### src/rtl/micro_seq.sv
// micro_seq: microprogram sequencer. Computes the next control-store address
// from the sequencing field of the current control word, dispatches on the
// opcode, counts retired instructions and flags undecodable opcodes.
module micro_seq (
  input  logic        clk,
  input  logic        rst,
  input  logic        run,
  input  logic        mem_wait,
  input  logic [5:0]  op,
  input  logic [1:0]  seq,
  output logic [3:0]  mpc,
  output logic        instr_done,
  output logic        illegal,
  output logic [15:0] retired
);

  localparam int unsigned MPC_W = 4;
  localparam int unsigned RET_W = 16;

  // Sequencing field encodings of the control word
  localparam logic [1:0] SEQ_FETCH = 2'b00;
  localparam logic [1:0] SEQ_DISP1 = 2'b01;
  localparam logic [1:0] SEQ_DISP2 = 2'b10;
  localparam logic [1:0] SEQ_NEXT  = 2'b11;

  // Opcodes understood by the dispatch tables
  localparam logic [5:0] OP_LW   = 6'h23;
  localparam logic [5:0] OP_SW   = 6'h2B;
  localparam logic [5:0] OP_RTYP = 6'h00;
  localparam logic [5:0] OP_BEQ  = 6'h04;
  localparam logic [5:0] OP_J    = 6'h02;

  logic [MPC_W-1:0] r_mpc;
  logic             r_instr_done;
  logic             r_illegal;
  logic [RET_W-1:0] r_retired;

  logic             w_d1_valid;
  logic [MPC_W-1:0] w_d1_tgt;
  logic             w_d2_valid;
  logic [MPC_W-1:0] w_d2_tgt;
  logic             w_active;

  // Dispatch-1 table: first microinstruction after decode
  always_comb begin
    w_d1_valid = 1'b1;
    w_d1_tgt   = MPC_W'(0);
    case (op)
      OP_LW, OP_SW: w_d1_tgt = MPC_W'(2);
      OP_RTYP:      w_d1_tgt = MPC_W'(6);
      OP_BEQ:       w_d1_tgt = MPC_W'(8);
      OP_J:         w_d1_tgt = MPC_W'(9);
      default:      w_d1_valid = 1'b0;
    endcase
  end

  // Dispatch-2 table: memory access split between loads and stores
  always_comb begin
    w_d2_valid = 1'b1;
    w_d2_tgt   = MPC_W'(0);
    case (op)
      OP_LW:   w_d2_tgt = MPC_W'(3);
      OP_SW:   w_d2_tgt = MPC_W'(5);
      default: w_d2_valid = 1'b0;
    endcase
  end

  // A cycle advances only when memory is ready and we are not idling at fetch
  assign w_active = !mem_wait && ((r_mpc != MPC_W'(0)) || run);

  // Sequencer state: next address, retire pulse/counter and sticky illegal flag
  always_ff @(posedge clk) begin
    if (rst) begin
      r_mpc        <= MPC_W'(0);
      r_instr_done <= 1'b0;
      r_illegal    <= 1'b0;
      r_retired    <= RET_W'(0);
    end else begin
      r_instr_done <= 1'b0;
      if (w_active) begin
        case (seq)
          SEQ_NEXT: r_mpc <= r_mpc + MPC_W'(1);
          SEQ_DISP1: begin
            if (w_d1_valid) begin
              r_mpc <= w_d1_tgt;
            end else begin
              r_mpc     <= MPC_W'(0);
              r_illegal <= 1'b1;
            end
          end
          SEQ_DISP2: begin
            if (w_d2_valid) begin
              r_mpc <= w_d2_tgt;
            end else begin
              r_mpc     <= MPC_W'(0);
              r_illegal <= 1'b1;
            end
          end
          default: begin
            // Return to fetch; only a return from inside an instruction retires it
            r_mpc <= MPC_W'(0);
            if (r_mpc != MPC_W'(0)) begin
              r_instr_done <= 1'b1;
              r_retired    <= r_retired + RET_W'(1);
            end
          end
        endcase
      end
    end
  end

  assign mpc        = r_mpc;
  assign instr_done = r_instr_done;
  assign illegal    = r_illegal;
  assign retired    = r_retired;

endmodule

### config.mk
export PLATFORM = ihp-sg13g2
export DESIGN_NAME = micro_seq
export DESIGN_NICKNAME = d
export VERILOG_FILES = /design/src/rtl/micro_seq.sv
export SDC_FILE = /design/constraint.sdc
export NUM_CORES = 1
export LEC_CHECK = 0
export ABC_AREA = 1
export BUFFER_PORTS_ARGS = -buffer_cell sg13g2_buf_2
export CORE_MARGIN = 35
export CORE_UTILIZATION = 35
export CTS_CLUSTER_DIAMETER = 50
export DETAILED_ROUTE_END_ITERATION = 10
export PLACE_DENSITY = 0.57
export SETUP_SLACK_MARGIN = 0.3
export SLEW_MARGIN = 20
export SYNTH_ARGS = -nofsm -noshare
export SYNTH_HDL_FRONTEND = slang
export SYNTH_SLANG_ARGS = --single-unit
### constraint.sdc
create_clock -name clk -period 4 [get_ports clk]
set_input_delay 1 -clock clk [delete_from_list [all_inputs] [get_ports clk]]
set_output_delay 1 -clock clk [all_outputs]
set_load 0.05 [all_outputs]
======== Yosys cells after proc, flatten, opt, wreduce, memory -nomap -nowiden ========
Cells that the tools add are included.
cells by class
  add/subtract/negate cells ............... 2
  reduce and logical (&&, ||, !) cells .... 12
  equal/unequal tests ..................... 9
  multiplexer cells ....................... 11
  bitwise operators ....................... 2
operators with widths
  operator               count
  $add 16x1->16 const B  1
  $pmux 4 s4             1
  $eq 6x6->1 const B     2
  $pmux 4 s3             1
  $reduce_or 5->1        2
  $mux 4                 2
  $eq 6x2->1 const B     1
  $eq 6x3->1 const B     1
  $logic_not 6->1        1
  $pmux 3 s2             1
  $mux 1                 5
  $add 4x1->4 const B    1
  $eq 2x2->1 const B     2
  $ne 2x2->1 const B     2
  $reduce_and 4->1       1
  $reduce_bool 4->1      1
  $reduce_and 3->1       1
  $reduce_or 3->1        1
  $eq 2x1->1 const B     1
  $not 1->1              2
  $pmux 1 s2             1
  $reduce_bool 2->1      1
  $reduce_or 2->1        1
  $logic_and 1x1->1      1
  2 further kinds        2
word-level totals
  logic and storage cells ................. 40
  output and inout port bits .............. 22
  register bits after elaboration ......... 22
  input bits .............................. 12

======== Logic depth before layout (Yosys ltp) ========
Gate-level depths: netlist of run 1.
  depth in word-level cells ............... 5
  depth in mapped cells ................... 10
  gate-level depth less buffers ........... 10

======== Least setup slack after synthesis of run 1 ========
Ideal clock, no wire load.
  path kind ............................... in2reg
  start point ............................. input seq[1]
  end point ............................... register r_retired[15] (netlist: retired[15])
  data arrival time ....................... 1921 ps
  slack ................................... 1958 ps
  cell stages on the path ................. 9
  library setup time ...................... 120 ps
  buffers on the path ..................... 0
  required time ........................... 3880 ps
  cell sequence ........................... nor3_2 nand3_1 nor3_2 nand4_1 nor3_2 nand3_1 nand2_1 nand2_1 nor2b_1
between the ends
  longest elaborated chain between the ends .. 4
  elaborated cells between the ends (all ways) .. 6
  those cells by class .................... eq/ne (3); bitwise (1); reduce/logical (2)
ends and longest elaborated chain
  element                                   line  RTL
  start, declared                           10    input logic [1:0] seq,
  $eq 2x2->1 or $eq 2x1->1 (tied branches)  81    case (seq)
  $reduce_or 3->1 (no line) (*)             --
  $not 1->1 (no line) (*)                   --
  $reduce_and 3->1 (no line) (*)            --
  end signal, assigned                      104   r_retired <= r_retired + RET_W'(1);
  end, declared                             36    logic [RET_W-1:0] r_retired;
Mark *: on every way between the ends. The rest lies on a longest branch, timed or not.
A chain may end at the register's enable or synchronous reset.

======== Worst setup path after layout of run 1 ========
Ends and elaborated chain as after synthesis.

==> results_dict.tcl, run 1 <==
set metrics [dict create \
    status "finished, final reports clean" \
    fp.dieW_um 148 \
    drv_fanout 0 \
    grt_first_pass_wirelength_um 6930 \
    gp_routability_congestion 0.480 \
    cp.arrival_ns 2.19 \
    required_ns 4.07 \
    drive_gt1_frac 0.193 \
    clock_latency_ns 0.19 \
    grt_overflow_total 0 \
    start_kind "input port" \
    powerDensity_nw_per_um2 165 \
    fp.dieH_um 148 \
    use_metal2 0.0765 \
    num_vias 1046 \
    cts_htree_levels 2 \
    syn_inst 151 \
    grt_pass1_vias 1056 \
    fin_tns_setup_ns 0 \
    num_io_pins 34 \
    cp_max_fo 6 \
    r2r-start "mpc[1]" \
    synthToLayoutAreaGrowth_pct 24.7 \
    hold_class "register to register" \
    yosysSeqAreaShare 0.505 \
    yosys.area_share.simple 0.331 \
    ctsHoldBuffers 0 \
    dr_wl_metal3_um 1860 \
    grt_max_degree 9 \
    yosysMostFrequentCell "inv_1" \
    dieArea_um2 21900 \
    clockPowerShare 0.216 \
    clockRootBuffer "buf_4" \
    worst_slew_pin_slew_ns 0.251 \
    yosys-top-cells-count "inv_1 (27), nor2_1 (26), dfrbpq_1 (22), nand2_1 (20), nor3_1 (17)" \
    cts.clk_slew.worst_paths_ns 0.04 \
    nets 224 \
    cts_resized 0 \
    cts_buffers 5 \
    synthXorXnorAreaFrac 0.00680 \
    p_sw_w 0.0000774 \
    cts_tree "done" \
    syn_area_um2 2140 \
    avgSynthCellArea_um2 14.1 \
    drc 0 \
    ant_nets 0 \
    r2r_slack_ns 2.59 \
    rsz0062_at_grt "false" \
    drt-total-wl_um 4550 \
    metal2Wirelength_um 2630 \
    total_leakage_power_nw 188 \
    clock-skew-final_ns 0.00257 \
    busiest_layer "Metal2" \
    end_kind "register" \
    synth_warnings 1 \
    synth_top_cell_by_area "dfrbpq_1" \
    hold_viol 0 \
    viasPerCell 4.93 \
    synth_comb_area_leader "simple AND/OR/NAND/NOR gates" \
    crit_type "input port to register" \
    metal4_usage 0 \
    whs_ns 0.304 \
    synth-compound-area-share 0.0747 \
    setup_viol 0 \
    max_freq_ghz 0.472 \
    sequentialPowerShare 0.696 \
    p_total_w 0.000440 \
    ff2ff_path_depth 10 \
    grt_util_metal3 0.0451 \
    netlist_top_cells_area "dfrbpq_1 (50%), nor2_1 (8.8%), nor3_1 (7.2%)" \
    core_um2 5580 \
    drt_iter0_markers 32 \
    fin_crit_sh 0.529 \
    synth.top_cell.area_share 0.505 \
    dr_wl_metal4_um 63 \
    cts_sinks 22 \
    diodes 0 \
    ys.flop_type "dfrbpq_1" \
    crit_end "retired[15]" \
    synth_seq_cells 22 \
    ctsLongestPathBuffers 2 \
    p_sw_frac 0.176 \
    post_cts.repair.setup_buffers 0 \
    antenna_found_initial 0 \
    track_usage 0.0296 \
    drv_slew 0 \
    vdd_drop_max_uv 1120 \
    internal_power_w 0.000363 \
    synthMuxAreaShare 0 \
    place_area_um2 2580 \
    cp-startpoint "seq[1]" \
    drt-pass1-iter-count 4 \
    utilization 0.477 \
    ys_types 20 \
    post-route-cell-area_um2 2660 \
    tap_cells 0 \
    rows 19 \
    wl_per_cell_um 21.5 \
    initial_core_util 0.382 \
    period_needed_ns 2.12 \
    p_comb_frac 0.088 \
    dp.final_hpwl_um 3910 \
    port-buffer-count 33 \
    drv_cap 0 \
    relSlewSlack 0.900 \
    rr_endpoint "retired[15]" \
]
[registers in the layout (all words and copies together), names as in the netlist]
register    cells
illegal         1
retired        16
instr_done      1
mpc             4
[cells by family after synthesis]
group / after synthesis
other cells: 1
compound gates: 15
flops: 22
xor+xnor: 1
simple gates: 83
buf+inv: 29
[metrics by stage]
step | worst slack, ns | std cells
finish | 1.88 | 212
global route | 1.73 | 212
CTS | 1.88 | 212
detailed placement | 1.68 | 205
global placement | 1.76 | 205
floorplan | 1.96 | 172
[worst min-delay path by stage]
stage	startpoint	end	slack, ns	cells after the start
after floorplan	illegal	illegal	0.42	2
after global placement	illegal	illegal	0.29	2
after detailed placement	illegal	illegal	0.29	2
after CTS	illegal	illegal	0.31	2
after global routing	illegal	illegal	0.34	2
final	illegal	illegal	0.30	2
[layer usage]
| metal | up-vias | part of all wire |
|---|---|---|
| Metal1 | 609 | - |
| Metal2 | 421 | 0.58 |
| Metal3 | 14 | 0.41 |
| Metal4 | 2 | 0.014 |
| Metal5 | - | 0.00044 |
[cells in the final DEF, fill, tap and decap left out, types with 2 or more instances in the layout]
cell type / instances
nand2_1: 20
nor2b_1: 3
nor2_1: 26
inv_1: 29
nor3_2: 3
buf_1: 2
a221oi_1: 4
a21oi_1: 7
o21ai_1: 3
buf_4: 5
dfrbpq_1: 22
nand4_1: 7
buf_2: 33
nor3_1: 17
nand3_1: 4
tiehi: 22
[worst max-delay path: stages]
cell,delay (ns)
buf_2,0.09
nor3_2,0.14
nand3_1,0.16
nor3_2,0.15
nand4_1,0.17
nor3_2,0.18
nand3_1,0.14
nand2_1,0.06
nand2_1,0.05
nor2b_1,0.05
[power groups by stage]
stage | Clock (W) | Sequential (W) | Combinational, W
after floorplan | 0 | 0.000318 | 0.0000166
after global placement | 0 | 0.000310 | 0.0000385
after detailed placement | 0 | 0.000310 | 0.0000390
after CTS | 0.0000994 | 0.000306 | 0.0000391
after global routing | 0.000107 | 0.000306 | 0.0000434
final | 0.0000952 | 0.000306 | 0.0000388
[cell type report]
cell class / count / area, µm²
flip-flops and latches: 22 / 1080
clock buffers: 5 / 72.6
repair buffers: 35 / 314
tie cells: 22 / 160
multi-input cells: 99 / 882
fillers: 359 / 2920
clock inverters: 2 / 10.9
inverters: 27 / 147
(Power assumes the default switching activity.)
==> run 2: changes to the inputs <==
--- a/config.mk
+++ b/config.mk
@@ -5,13 +5,13 @@
 export SDC_FILE = /design/constraint.sdc
 export NUM_CORES = 1
 export LEC_CHECK = 0
-export ABC_AREA = 1
+export ABC_AREA = 0
 export BUFFER_PORTS_ARGS = -buffer_cell sg13g2_buf_2
 export CORE_MARGIN = 35
 export CORE_UTILIZATION = 35
 export CTS_CLUSTER_DIAMETER = 50
 export DETAILED_ROUTE_END_ITERATION = 10
-export PLACE_DENSITY = 0.57
+export PLACE_DENSITY = 0.58
 export SETUP_SLACK_MARGIN = 0.3
 export SLEW_MARGIN = 20
 export SYNTH_ARGS = -nofsm -noshare
==> constraint.sdc (replaced) <==
create_clock -name clk -period 1.75 [get_ports clk]
set_input_delay 0.4375 -clock clk [delete_from_list [all_inputs] [get_ports clk]]
set_output_delay 0.4375 -clock clk [all_outputs]
set_load 0.05 [all_outputs]
==> results_dict.tcl, run 2 <==
set metrics [dict create \
    post-route-cell-area_um2 2850 \
    grt_overflow_total 0 \
    cts_htree_levels 2 \
    p_sw_w 0.000182 \
    ctsLongestPathBuffers 2 \
    num_io_pins 34 \
    diodes 0 \
    drc 0 \
    viasPerCell 5.40 \
    fp.dieH_um 152 \
    nets 219 \
    powerDensity_nw_per_um2 355 \
    drv_fanout 0 \
    vdd_drop_max_uv 1730 \
    grt_first_pass_wirelength_um 7850 \
    cp_max_fo 8 \
    dp.final_hpwl_um 4110 \
    ant_nets 0 \
    sequentialPowerShare 0.689 \
    synth_seq_cells 22 \
    rows 21 \
    ctsHoldBuffers 0 \
    clockRootBuffer "buf_4" \
    drive_gt1_frac 0.217 \
    total_leakage_power_nw 236 \
    grt_pass1_vias 1167 \
    fp.dieW_um 152 \
    post_cts.repair.setup_buffers 0 \
    hold_viol 0 \
    critical_path.cell_chain "nand4_1 -> or4_1 -> buf_1 -> or3_1 -> a21oi_2" \
    max_freq_ghz 0.753 \
    period_needed_ns 1.33 \
    antenna_found_initial 0 \
    yosysMostFrequentCell "dfrbpq_1" \
    port-buffer-count 33 \
    crit_type "register to register" \
    r2r-start "retired[3]" \
    ys_types 30 \
    clock_latency_ns 0.19 \
    syn_inst 145 \
    synthToLayoutAreaGrowth_pct 20.5 \
    dr_wl_metal4_um 7 \
    dp.cells 200 \
    final_cell_mix "buf_2 (33), dfrbpq_1 (22), tiehi (22)" \
    fin_crit_sh 0.758 \
    fin_tns_setup_ns 0 \
    p_sw_frac 0.180 \
    hold_class "register to register" \
    num_vias 1118 \
    fill_cells 419 \
    avgSynthCellArea_um2 16.3 \
    slowest_delay_ns 0.34 \
    initial_core_util 0.363 \
    cp.arrival_ns 1.39 \
    yosys-top-cells-count "dfrbpq_1 (22), nor2_1 (16), xnor2_1 (10), inv_1 (9), nor3_1 (9)" \
    synth_warnings 1 \
    drt-total-wl_um 5020 \
    track_usage 0.0301 \
    wl_per_cell_um 24.2 \
    tap_cells 0 \
    cp-startpoint "retired[3]" \
    drt_iter0_markers 55 \
    dr_wl_metal3_um 2200 \
    rr_endpoint "retired[11]" \
    cts_buffers 5 \
    start_kind "register" \
    cts_sinks 22 \
    syn_area_um2 2370 \
    metal2Wirelength_um 2810 \
    grt_max_degree 9 \
    dieArea_um2 23200 \
    drt-pass1-iter-count 4 \
    multi_input_area_um2 1130 \
    netlist_top_cells_area "dfrbpq_1 (46%), xnor2_1 (6.1%), nor2_1 (4.9%)" \
    place_area_um2 2770 \
    p_comb_frac 0.091 \
    synth.top_cell.area_share 0.455 \
    drv_slew 0 \
    final_common_cell "buf_2" \
    relSlewSlack 0.917 \
    status "finished, final reports clean" \
    ff2ff_path_depth 5 \
    ys.flop_type "dfrbpq_1" \
    cts_tree "done" \
    drv_cap 0 \
    r2r_slack_ns 0.42 \
    end_kind "register" \
    critical_path.slowest_cell "or4_1" \
    yosysSeqAreaShare 0.455 \
    worst_slew_pin_slew_ns 0.209 \
    synth_top_cell_by_area "dfrbpq_1" \
    clockPowerShare 0.220 \
    cts_resized 0 \
    setup_viol 0 \
    gp_routability_congestion 0.524 \
    cts.clk_slew.worst_paths_ns 0.04 \
    seqCellArea_um2 1080 \
    largest_register_ffs 16 \
    internal_power_w 0.000831 \
    rsz0062_at_grt "false" \
    fin_cells 207 \
    crit_end "retired[11]" \
    required_ns 1.82 \
    clock-skew-final_ns 0.00583 \
    core_um2 6520 \
]
==> run 2: cell types whose count changed in the layout (fill, tap and decap cells not counted), sizes merged, moves of 7 or more <==
cell,delta
nor4,+8
inv,-18
nand2,-13
nor2,-10
nor3,-11
xnor2,+10
or3,+7
==> run 2: worst min-delay path by stage <==
| stage | start | end | slack (ns) | cells past startpoint |
|---|---|---|---|---|
| floorplan | illegal | illegal | 0.42 | 2 |
| global placement | illegal | illegal | 0.29 | 2 |
| detailed placement | illegal | illegal | 0.29 | 2 |
| CTS | illegal | illegal | 0.30 | 2 |
| global route | illegal | illegal | 0.32 | 2 |
| finish | illegal | illegal | 0.29 | 2 |
==> run 2: cell families (layout without fill, tap and decap cells) <==
kind of cell,after synthesis,after routing,synth area share
and+or+nand+nor,71,71,0.287
AOI/OAI and AO/OA,23,23,0.110
DFF,22,22,0.455
buffers and inverters,15,56,0.0628
xor gates and xnor gates,11,11,0.0674
muxes,2,2,0.0153
other,1,22,0.00307
==> run 2: final cells by class <==
type	instances	share of cell area
multi-input cells	107	0.397
flip-flops and latches	22	0.378
inverters	9	0.0172
repair buffers	40	0.123
clock inverters	2	0.00381
tie cells	22	0.0559
clock buffers	5	0.0254
==> run 2: layer usage <==
layer / track usage / part of all wire
Metal3: 0.0474 / 0.44
Metal4: 0 / 0.0014
Metal5: 0 / 0
Metal2: 0.0762 / 0.56
==> run 2: power by group through the flow <==
stage,clock network [W],logic (W),registers [W]
floorplan,0,0.0000438,0.000721
global placement,0,0.0000895,0.000707
detailed placement,0,0.0000911,0.000707
CTS,0.000235,0.0000914,0.000698
global route,0.000256,0.0000999,0.000698
finish,0.000223,0.0000918,0.000698
==> run 2: through the flow <==
stage / hold WS, ns / setup slack [ns] / utilization / total power, W
floorplan: 0.417 / 0.379 / - / 0.000765
global route: 0.323 / 0.327 / 0.438 / 0.00105
CTS: 0.300 / 0.412 / 0.438 / 0.00102
global placement: 0.287 / 0.268 / 0.425 / 0.000797
finish: 0.292 / 0.423 / 0.438 / 0.00101
detailed placement: 0.286 / 0.255 / 0.425 / 0.000798
==> run 2: worst max-delay path: cells and delay by family (launching register included) <==
kind,cells,cell delay (ns)
buffers and inverters,1,0.17
AO/OA/AOI/OAI,1,0.07
AND/OR/NAND/NOR,3,0.74
flip-flops,1,0.24
==> run 3: changes to the inputs <==
==> constraint.sdc (replaced) <==
create_clock -name clk -period 1.09 [get_ports clk]
set_input_delay 0.2725 -clock clk [delete_from_list [all_inputs] [get_ports clk]]
set_output_delay 0.2725 -clock clk [all_outputs]
set_load 0.05 [all_outputs]
==> results_dict.tcl, run 3 (synthesized netlist as in run 2, its figures left out) <==
set metrics [dict create \
    final_cell_mix "buf_1 (26), buf_8 (26), tiehi (22)" \
    viasPerCell 5.20 \
    required_ns 1.16 \
    fin_crit_sh 0.981 \
    dr_wl_metal4_um 53 \
    total_leakage_power_nw 200 \
    period_needed_ns 1.07 \
    clock-skew-final_ns 0.00943 \
    synthToLayoutAreaGrowth_pct 64.4 \
    grt_overflow_total 0 \
    dp.cells 219 \
    dr_wl_metal3_um 2360 \
    drt_iter0_markers 40 \
    core_um2 6520 \
    largest_register_ffs 16 \
    ctsHoldBuffers 0 \
    max_freq_ghz 0.935 \
    rsz0062_at_grt "true" \
    setup_viol 0 \
    grt_pass1_vias 1348 \
    fp.dieW_um 152 \
    grt_first_pass_wirelength_um 8570 \
    drt-pass1-iter-count 4 \
    antenna_found_initial 0 \
    metal2Wirelength_um 3340 \
    ant_nets 0 \
    drv_slew 0 \
    nets 259 \
    rows 21 \
    drt-total-wl_um 5750 \
    critical_path.cell_chain "nand4_1 -> or4_1 -> buf_4 -> or3_1 -> a21oi_2" \
    cts_sinks 22 \
    tap_cells 0 \
    fp.dieH_um 152 \
    fin_tns_setup_ns 0 \
    cp_max_fo 6 \
    hold_class "register to register" \
    clock_latency_ns 0.19 \
    gp_routability_congestion 0.485 \
    slowest_delay_ns 0.25 \
    fill_cells 344 \
    num_io_pins 34 \
    relSlewSlack 0.930 \
    min_path_cells 2 \
    drive_gt1_frac 0.415 \
    cp.arrival_ns 1.14 \
    worst_slew_pin_slew_ns 0.175 \
    drc 0 \
    vdd_drop_max_uv 3630 \
    worst_slack_ns 0.0207 \
    cts.clk_slew.worst_paths_ns 0.05 \
    p_total_w 0.00178 \
    critical_path.slowest_cell "or4_1" \
    drv_cap 0 \
    diodes 0 \
    ff2ff_path_depth 5 \
    dp.final_hpwl_um 4260 \
    cts_tree "done" \
    powerDensity_nw_per_um2 457 \
    ctsLongestPathBuffers 2 \
    start_kind "register" \
    clockRootBuffer "buf_4" \
    pre_cts_ws_ns -0.0904 \
    hold_viol 0 \
    track_usage 0.0321 \
    port-buffer-count 33 \
    grt_max_degree 9 \
    status "finished, final reports clean" \
    dieArea_um2 23200 \
    fin_cells 248 \
    initial_core_util 0.363 \
    num_vias 1290 \
    wl_per_cell_um 23.2 \
    cts_buffers 5 \
    crit_type "register to register" \
    end_kind "register" \
    drv_fanout 0 \
    cts_htree_levels 2 \
]
## run 3: cell types whose count changed in the layout (fill, tap and decap cells not counted), sizes merged
cell	before	now
buf	45	86
## run 3: cell type report
class | count | area (µm²) | share of cell area
clock buffer | 6 | 79.8 | 0.0205
clock inverter | 2 | 10.9 | 0.00280
inverter | 9 | 49.0 | 0.0126
multi-input combinational | 107 | 1250 | 0.322
sequential | 22 | 1110 | 0.286
tie | 22 | 160 | 0.0410
timing repair buffer | 80 | 1220 | 0.315
## run 3: worst paths after layout
check / slack, ns / endpoint / start
worst min-delay path: 0.32 / illegal / illegal
worst max-delay path: 0.02 / retired[12] / retired[2]
worst max register to register: 0.02 / retired[12] / retired[2]
worst min register to register: 0.32 / illegal / illegal
## run 3: critical path: cells and delay by family, from the launching register on
family,cells,cell delay [ns]
DFF,1,0.19
AOI/OAI and AO/OA,1,0.06
and+or+nand+nor,3,0.59
buffers and inverters,1,0.11
## run 3: metal layers
layer,GRT usage,vias up,share of wire
Metal1,-,711,-
Metal2,0.0800,569,0.58
Metal3,0.0515,10,0.41
Metal4,0,0,0.0092
Metal5,0,-,0
## run 3: power breakdown
part | internal, W | switching [W]
Sequential | 0.00111 | 0.00000765
Combinational | 0.000147 | 0.000130
Clock | 0.000185 | 0.000194
## run 3: timing repair
item,4_1_cts,5_1_grt
setup endpoints to repair,43,44
endpoints found under the hold margin,0,0
pin swaps,11,17
gates resized for setup,71,22
setup buffers,14,7
gates cloned,0,0
## run 3: per-stage QoR
stage	instance area, µm²	hold WS [ns]	utilization
2_1_floorplan	2560	0.389	-
3_3_place_gp	2970	0.287	0.456
3_5_place_dp	2970	0.293	0.456
4_1_cts	3670	0.320	0.563
5_1_grt	3890	0.328	0.597
6_report	3890	0.319	0.597
